### src/rtl/anfsqrt_pkg.sv
// Shared Q16.16 constants for the ANF sqrt datapath.
// Holds only parameters; no logic, so there is no latency or backpressure here.
package anfsqrt_pkg;

  localparam int unsigned Q_W       = 32;
  localparam int unsigned FRAC_BITS = 16;

  localparam logic [Q_W-1:0] INIT_ATT = 32'h0001_0000;
  localparam logic [Q_W-1:0] INIT_EPS = 32'd256;

endpackage

### src/rtl/anfsqrt_sqrtiu_step.sv
// One square-root search trial: evaluate prev_att against rad, produce the next att/eps/res.
// Purely combinational (zero latency); it never stalls.
module anfsqrt_sqrtiu_step
  import anfsqrt_pkg::*;
(
  input  logic [Q_W-1:0] prev_att,
  input  logic [Q_W-1:0] prev_eps,
  input  logic [Q_W-1:0] prev_res,
  input  logic           grow,
  input  logic [Q_W-1:0] rad,
  output logic [Q_W-1:0] this_att,
  output logic [Q_W-1:0] this_eps,
  output logic [Q_W-1:0] this_res,
  output logic           next_grow,
  output logic           finish
);

  logic [2*Q_W-1:0] prod;
  logic [2*Q_W-1:0] limit;
  logic             ok;
  logic [Q_W:0]     eps_dbl;
  logic [Q_W:0]     att_grow;
  logic             grow_ovf;

  assign prod  = 64'(prev_att) * 64'(prev_att);
  // (prod >> 16) <= rad, with no high bits set, is the same as prod <= {rad, all-ones fraction}.
  assign limit = {{(Q_W-FRAC_BITS){1'b0}}, rad, {FRAC_BITS{1'b1}}};
  assign ok    = (prod <= limit);

  assign eps_dbl  = {prev_eps, 1'b0};
  assign att_grow = {1'b0, prev_att} + eps_dbl;
  assign grow_ovf = eps_dbl[Q_W] | att_grow[Q_W];

  always_comb begin
    next_grow = grow;
    this_res  = prev_res;
    this_eps  = prev_eps >> 1;
    this_att  = prev_res + (prev_eps >> 1);
    if (ok && grow && !grow_ovf) begin
      this_res = prev_att;
      this_eps = eps_dbl[Q_W-1:0];
      this_att = att_grow[Q_W-1:0];
    end else if (ok && !grow) begin
      this_res = prev_att;
      this_att = prev_att + (prev_eps >> 1);
    end else begin
      // Rejected trial, or a grow step that would wrap: switch to halving around res.
      next_grow = 1'b0;
    end
  end

  assign finish = (this_eps == '0);

endmodule

### src/rtl/anfsqrt_sqrt_iu.sv
// Iterative Q16.16 square root: galloping then binary search, one trial per clock.
// Latency = grow trials + log2(final eps) + 1 cycles; no backpressure, start restarts at any time.
module anfsqrt_sqrt_iu
  import anfsqrt_pkg::*;
(
  input  logic           clk,
  input  logic           rst_n,
  input  logic           start,
  input  logic [Q_W-1:0] radicand,
  output logic [Q_W-1:0] this_att,
  output logic [Q_W-1:0] this_eps,
  output logic [Q_W-1:0] this_res,
  output logic           busy,
  output logic           done
);

  logic [Q_W-1:0] rad;
  logic           grow;
  logic [Q_W-1:0] nxt_att;
  logic [Q_W-1:0] nxt_eps;
  logic [Q_W-1:0] nxt_res;
  logic           nxt_grow;
  logic           finish;

  anfsqrt_sqrtiu_step u_step (
    .prev_att  (this_att),
    .prev_eps  (this_eps),
    .prev_res  (this_res),
    .grow      (grow),
    .rad       (rad),
    .this_att  (nxt_att),
    .this_eps  (nxt_eps),
    .this_res  (nxt_res),
    .next_grow (nxt_grow),
    .finish    (finish)
  );

  always_ff @(posedge clk) begin
    if (!rst_n) begin
      rad      <= '0;
      this_att <= '0;
      this_eps <= '0;
      this_res <= '0;
      grow     <= 1'b0;
      busy     <= 1'b0;
      done     <= 1'b0;
    end else if (start) begin
      rad      <= radicand;
      this_att <= INIT_ATT;
      this_eps <= INIT_EPS;
      this_res <= '0;
      grow     <= 1'b1;
      busy     <= 1'b1;
      done     <= 1'b0;
    end else if (busy) begin
      this_att <= nxt_att;
      this_eps <= nxt_eps;
      this_res <= nxt_res;
      grow     <= nxt_grow;
      if (finish) begin
        busy <= 1'b0;
        done <= 1'b1;
      end
    end
  end

endmodule

### config.mk
export PLATFORM = ihp-sg13g2
export DESIGN_NAME = anfsqrt_sqrt_iu
export DESIGN_NICKNAME = d
export VERILOG_FILES = /design/src/rtl/anfsqrt_pkg.sv /design/src/rtl/anfsqrt_sqrtiu_step.sv /design/src/rtl/anfsqrt_sqrt_iu.sv
export SDC_FILE = /design/constraint.sdc
export NUM_CORES = 2
export LEC_CHECK = 0
export ABC_AREA = 1
export BUFFER_PORTS_ARGS = -buffer_cell sg13g2_buf_2
export CORE_AREA = 20 20 402 405
export DETAILED_ROUTE_END_ITERATION = 12
export DIE_AREA = 0 0 422 425
export PLACE_DENSITY = 0.74
export SLEW_MARGIN = 20
export SYNTH_ARGS = -nofsm -noshare
export SYNTH_HDL_FRONTEND = slang
export SYNTH_SLANG_ARGS = --single-unit
### constraint.sdc
create_clock -name clk -period 12.7 [get_ports clk]
set_input_delay 1.27 -clock clk [delete_from_list [all_inputs] [get_ports clk]]
set_output_delay 1.27 -clock clk [all_outputs]
set_load 0.005 [all_outputs]
# == Word-level counts from Yosys, hierarchy flattened ==
# Index checks and enable logic that the tools add are counted.
# word_totals
reg_bits,131
latchBits,0
ram_bits,0
romBits,0
inputBits,35
elab_cells,46
mem_count,0
# classes
add_sub_neg,3
mul,1
n_div,0
order_cmp,1
eq_ne,2
shifts,0
n_mux,16
n_bitwise,2
n_reduce_logical,12
# ops
cell,count
32-bit 2-to-1 mux,5
32-bit by 31-bit adder with 32-bit output,2
64-bit by 48-bit <= comparator with 1-bit output,1
32-bit by 32-bit multiplier with 64-bit output,1
17-bit 2-to-1 mux,2
32-bit by 33-bit adder with 33-bit output,1
32-bit zero test,1
9-bit 2-to-1 mux,2
1-bit 2-to-1 mux,7
2-bit inequality test (second input constant),2
2-bit AND reduction,2
2-bit nonzero test,2
1-bit logical AND,3
3-bit AND reduction,1
1-bit zero test,2
2-bit OR reduction,1
1-bit inverter,1
1-bit bitwise OR,1

# == Longest topological paths before layout ==
# depth
word_depth,9
depth_mapped,103
depth_no_buf,96

# == By module ==
# From an unflattened synthesis, not the netlist that was laid out.
# hier_totals
hier_cells,9700
hier_area_um2,95522.1
# modules_own_cells
module,instances,cells_per_inst,area_per_inst_um2,seq_area_each_um2
anfsqrt_sqrtiu_step,1,9129,85207.3,0.0
anfsqrt_sqrt_iu,1,571,10314.9,6417.5

# == Least setup slack after synthesis ==
# Ideal clock, no wire load.
# synth_timing
kind,register -> register
from,register this_att[11]
to,register this_att[31]
setup_time_ns,0.122
arrival_time_ns,6.414
slack_ns,6.165
path_stages_with_launch,91
path_buffers,13
period_less_slack_ns,6.535
path_cell_list,dfrbpq_1 buf_16 nand2_1 buf_8 inv_8 nand2_1 nand3_1 buf_4 nand3_1 buf_2 nand2_2 xnor2_1 nand2b_1 nand2_1 nand2_1 nand3_1 buf_4 nand2_2 (+55 left out) nand3_1 nand2_2 nand3_1 nand2_2 nand3_1 nand2_2 nand2_2 nand2_2 nand2_2 nand2_2 nand2_2 nand2_2 nand2_2 nand2_2 nand2_2 nand3_1 nand3_1 a21oi_2
# synth_via
elab_chain_cells,5
word_cells_on_any_way,11
classes_between,add/sub (2); mul (1); order compare (1); mux (2); bitwise (1); reduce/logical (4)
# synth_rtl
element,line,rtl
"start, declared",anfsqrt_sqrt_iu.sv:10,"output logic [Q_W-1:0] this_att,"
"start signal, assigned",anfsqrt_sqrt_iu.sv:56,this_att <= nxt_att;
32-bit by 32-bit multiplier with 64-bit output / 32-bit by 33-bit adder with 33-bit output (equally long branches),"anfsqrt_sqrtiu_step.sv:25, anfsqrt_sqrtiu_step.sv:31",
64-bit by 48-bit <= comparator with 1-bit output / 1-bit bitwise OR (equally long branches),"anfsqrt_sqrtiu_step.sv:28, anfsqrt_sqrtiu_step.sv:32",
1-bit logical AND (tied with other cells),anfsqrt_sqrtiu_step.sv:43,end else if (ok && !grow) begin
32-bit 2-to-1 mux / 1-bit logical AND (equally long branches),"anfsqrt_sqrtiu_step.sv:43, anfsqrt_sqrtiu_step.sv:39",
32-bit 2-to-1 mux (*),anfsqrt_sqrtiu_step.sv:39,if (ok && grow && !grow_ovf) begin
# Every way passes the cells marked *; elsewhere a longest branch is shown, timed or not.
# A chain may end at the register's enable or synchronous reset.

# == Worst setup path after layout ==
# layout_timing
from,register this_att[4]
to,register this_att[30]
# Same word-level chain as after synthesis.

==> metrics.txt <==
status finished with violations; failing checks fanout limit; Max-Cap Viols 0; Startpoint Class register; clock network power share 0.374; crit path max-delay cell type buf_1; Seq pwr share 0.296; fin nets 8512; worst hold path type register to register; initial antenna violation count 0; max frequency 105 MHz; period utilization 0.752; Max-slew headroom 0.710; Ys Warns 1; Comb power frac 0.331; max-slew violations 0; hold endpoint done; Syn Area/Cell 10.3 sq um; Crit Path Max Fanout 8; buffers and inverters on the worst path 9; fin crit period 9.55 ns; reg-to-reg critical path startpoint this_att[4]; Remaining DRCs 0; final setup fails 0; number of H-tree levels 5; max-fanout violation count 1; fraction of layout cells with a size suffix above 1 0.0988; clk buf depth 3; Placer Congestion 0.574; root buf cell buf_16; total wire length 209 mm; I/O Buffers 132; Top FF cell, synth dfrbpq_1; R2R setup slack 3.15 ns; GRT Total Usage 0.147; Crit. End Element register; Static Leakage 4120 nW; Tap Count 0; Netlist cell types 39; reg2reg end this_att[30]; Vias 51729; Finished Cell Area 0.0850 sq mm; grt total ovfl 0; Int Power 1.39 mW; Worst-Skew Late Latency 0.32 ns; PD cells 24.5 mW/mm^2; postcts setup bufs 0; Clock Pin Slew Worst Setup and Hold Paths 0.02 ns; 1st-iter DRT viols 3336; CTS tree done; VDD IR max 0.00403 V; Synth top area share 0.151; Worst Tran Pin Value 0.728 ns; die area 0.179 sq mm; CTS resizes 0; largest net degree at the start of global routing 17; Initial Util 0.595; register bit total from synthesis 131; post-route ant nets 0; Final TNS setup 0 ns; Synth Instances 8390; vias per cell 6.10; placed insts 8426; required time of the worst setup path 12.89 ns; DRT Pass-1 Iters 5; final core utilization 0.584; setup slack after layout 3.15 ns; Final Hold Fails 0; Finished Layout Cells 8478; CTS sink cnt 131; n_diodes 0; dpl cell area 0.0828 sq mm; Hold Crit Start done; DP HPWL 181 mm; CP Data Arrival Time 9.74 ns; synth top area cells xnor2_1 15%, nand2_1 14%, dfrbpq_1 7.4%; worst r2r path cells 79; DIE WIDTH 422 um; Post-CTS Hold Fix Bufs 0; sw power 0.693 mW; switch share 0.333; CP Class register to register; vias in the first global route 48401; hold path depth 2; RSZ-0062 raised after global routing no; Clock Skew 0.0230 ns; P&R area growth vs syn -1.94%; most frequent cells in the layout 1653 x nand2_1, 946 x inv_1, 903 x xnor2_1, 638 x nor2_1, 583 x a21oi_1; CP top delay family simple AND/OR/NAND/NOR gates; area of the mapped netlist 0.0867 sq mm; # rows 101; Die Ht 425 um; I/O pin count 133; Routed WL per cell 24.7 um; most common cell after layout, fill and taps aside nand2_1; leading area contributor after synthesis xnor2_1; sequential fraction of the synthesis area 0.0740; core box area 0.146 sq mm; Setup WS pre-CTS 3.33 ns; CP max stage delay 0.31 ns; total CTS buffers 49; first-pass GRT wire length 319 mm
worst min-delay path: cells and delay by family, from the launching register on:
kind | cells | cell delay, ns
flip-flops | 1 | 0.17
AO/OA/AOI/OAI | 1 | 0.04
AND/OR/NAND/NOR | 1 | 0.03
synthesized netlist by cell type (2+ instances only):
cell type  number
a21o_1         89
a21oi_1       583
a21oi_2        54
a221oi_1       23
a22oi_1       157
and2_1        118
and3_1          2
buf_1         166
buf_16         65
buf_2         149
buf_4          67
buf_8          73
dfrbpq_1      131
inv_1         943
inv_2          59
inv_4          20
inv_8           3
nand2_1      1653
nand2_2       406
nand2b_1      276
nand2b_2       29
nand3_1       527
nand3b_1       38
nand4_1        28
nor2_1        638
nor2_2         70
nor2b_1       230
nor2b_2        12
nor3_1         44
nor3_2          2
nor4_1         10
o21ai_1       397
or2_1           9
xnor2_1       903
xor2_1        412
stage by stage:
| stage | total power, mW | hold slack [ns] |
|---|---|---|
| 2_1_floorplan | 1.20 | 0.269 |
| 3_3_place_gp | 1.27 | 0.279 |
| 3_5_place_dp | 1.29 | 0.278 |
| 4_1_cts | 2.07 | 0.285 |
| 5_1_grt | 2.18 | 0.324 |
| 6_report | 2.08 | 0.281 |
power by group through the flow:
stage / clock network (mW) / logic [mW] / registers, mW
floorplan: 0 / 0.593 / 0.606
global placement: 0 / 0.656 / 0.619
detailed placement: 0 / 0.673 / 0.619
CTS: 0.781 / 0.676 / 0.616
global route: 0.803 / 0.756 / 0.618
finish: 0.779 / 0.689 / 0.616
per-layer routing:
layer	vias up	track usage	wire length (um)
Metal1	26193	-	-
Metal2	22945	0.332	92900
Metal3	2479	0.245	94300
Metal4	112	0.0190	20800
Metal5	-	0.00146	1240
cell families (layout without fill, tap and decap cells):
group	count (synthesis)	after routing	synth area share
other cells	1	131	0.0000837
compound gates	1303	1303	0.148
simple gates	4094	4094	0.395
xor+xnor	1315	1315	0.220
buf+inv	1546	1504	0.162
flops	131	131	0.0740
worst max-delay path by stage:
| stage | from | slack (ns) | to | cells past startpoint |
|---|---|---|---|---|
| after floorplan | this_att[11] | 6.16 | this_att[31] | 90 |
| after global placement | this_att[4] | 3.54 | this_att[30] | 79 |
| after detailed placement | this_att[4] | 3.33 | this_att[30] | 78 |
| after CTS | this_att[4] | 3.16 | this_att[26] | 75 |
| after global routing | this_att[4] | 2.27 | this_att[30] | 79 |
| final | this_att[4] | 3.15 | this_att[30] | 79 |
final cells by class:
type / count / area (sq um)
tie: 131 / 951
multi-input combinational: 6712 / 66200
clock buffer: 49 / 2220
timing repair buffer: 426 / 3330
sequential: 131 / 6420
clock inverter: 3 / 16.3
fill: 8823 / 60700
inverter: 1026 / 5870
state kept, by name, indices dropped and copies added, names as in the netlist:
register,count
busy,1
done,1
grow,1
rad,32
this_att,32
this_eps,32
this_res,32
Note: power is estimated with default switching activity, not from simulation.
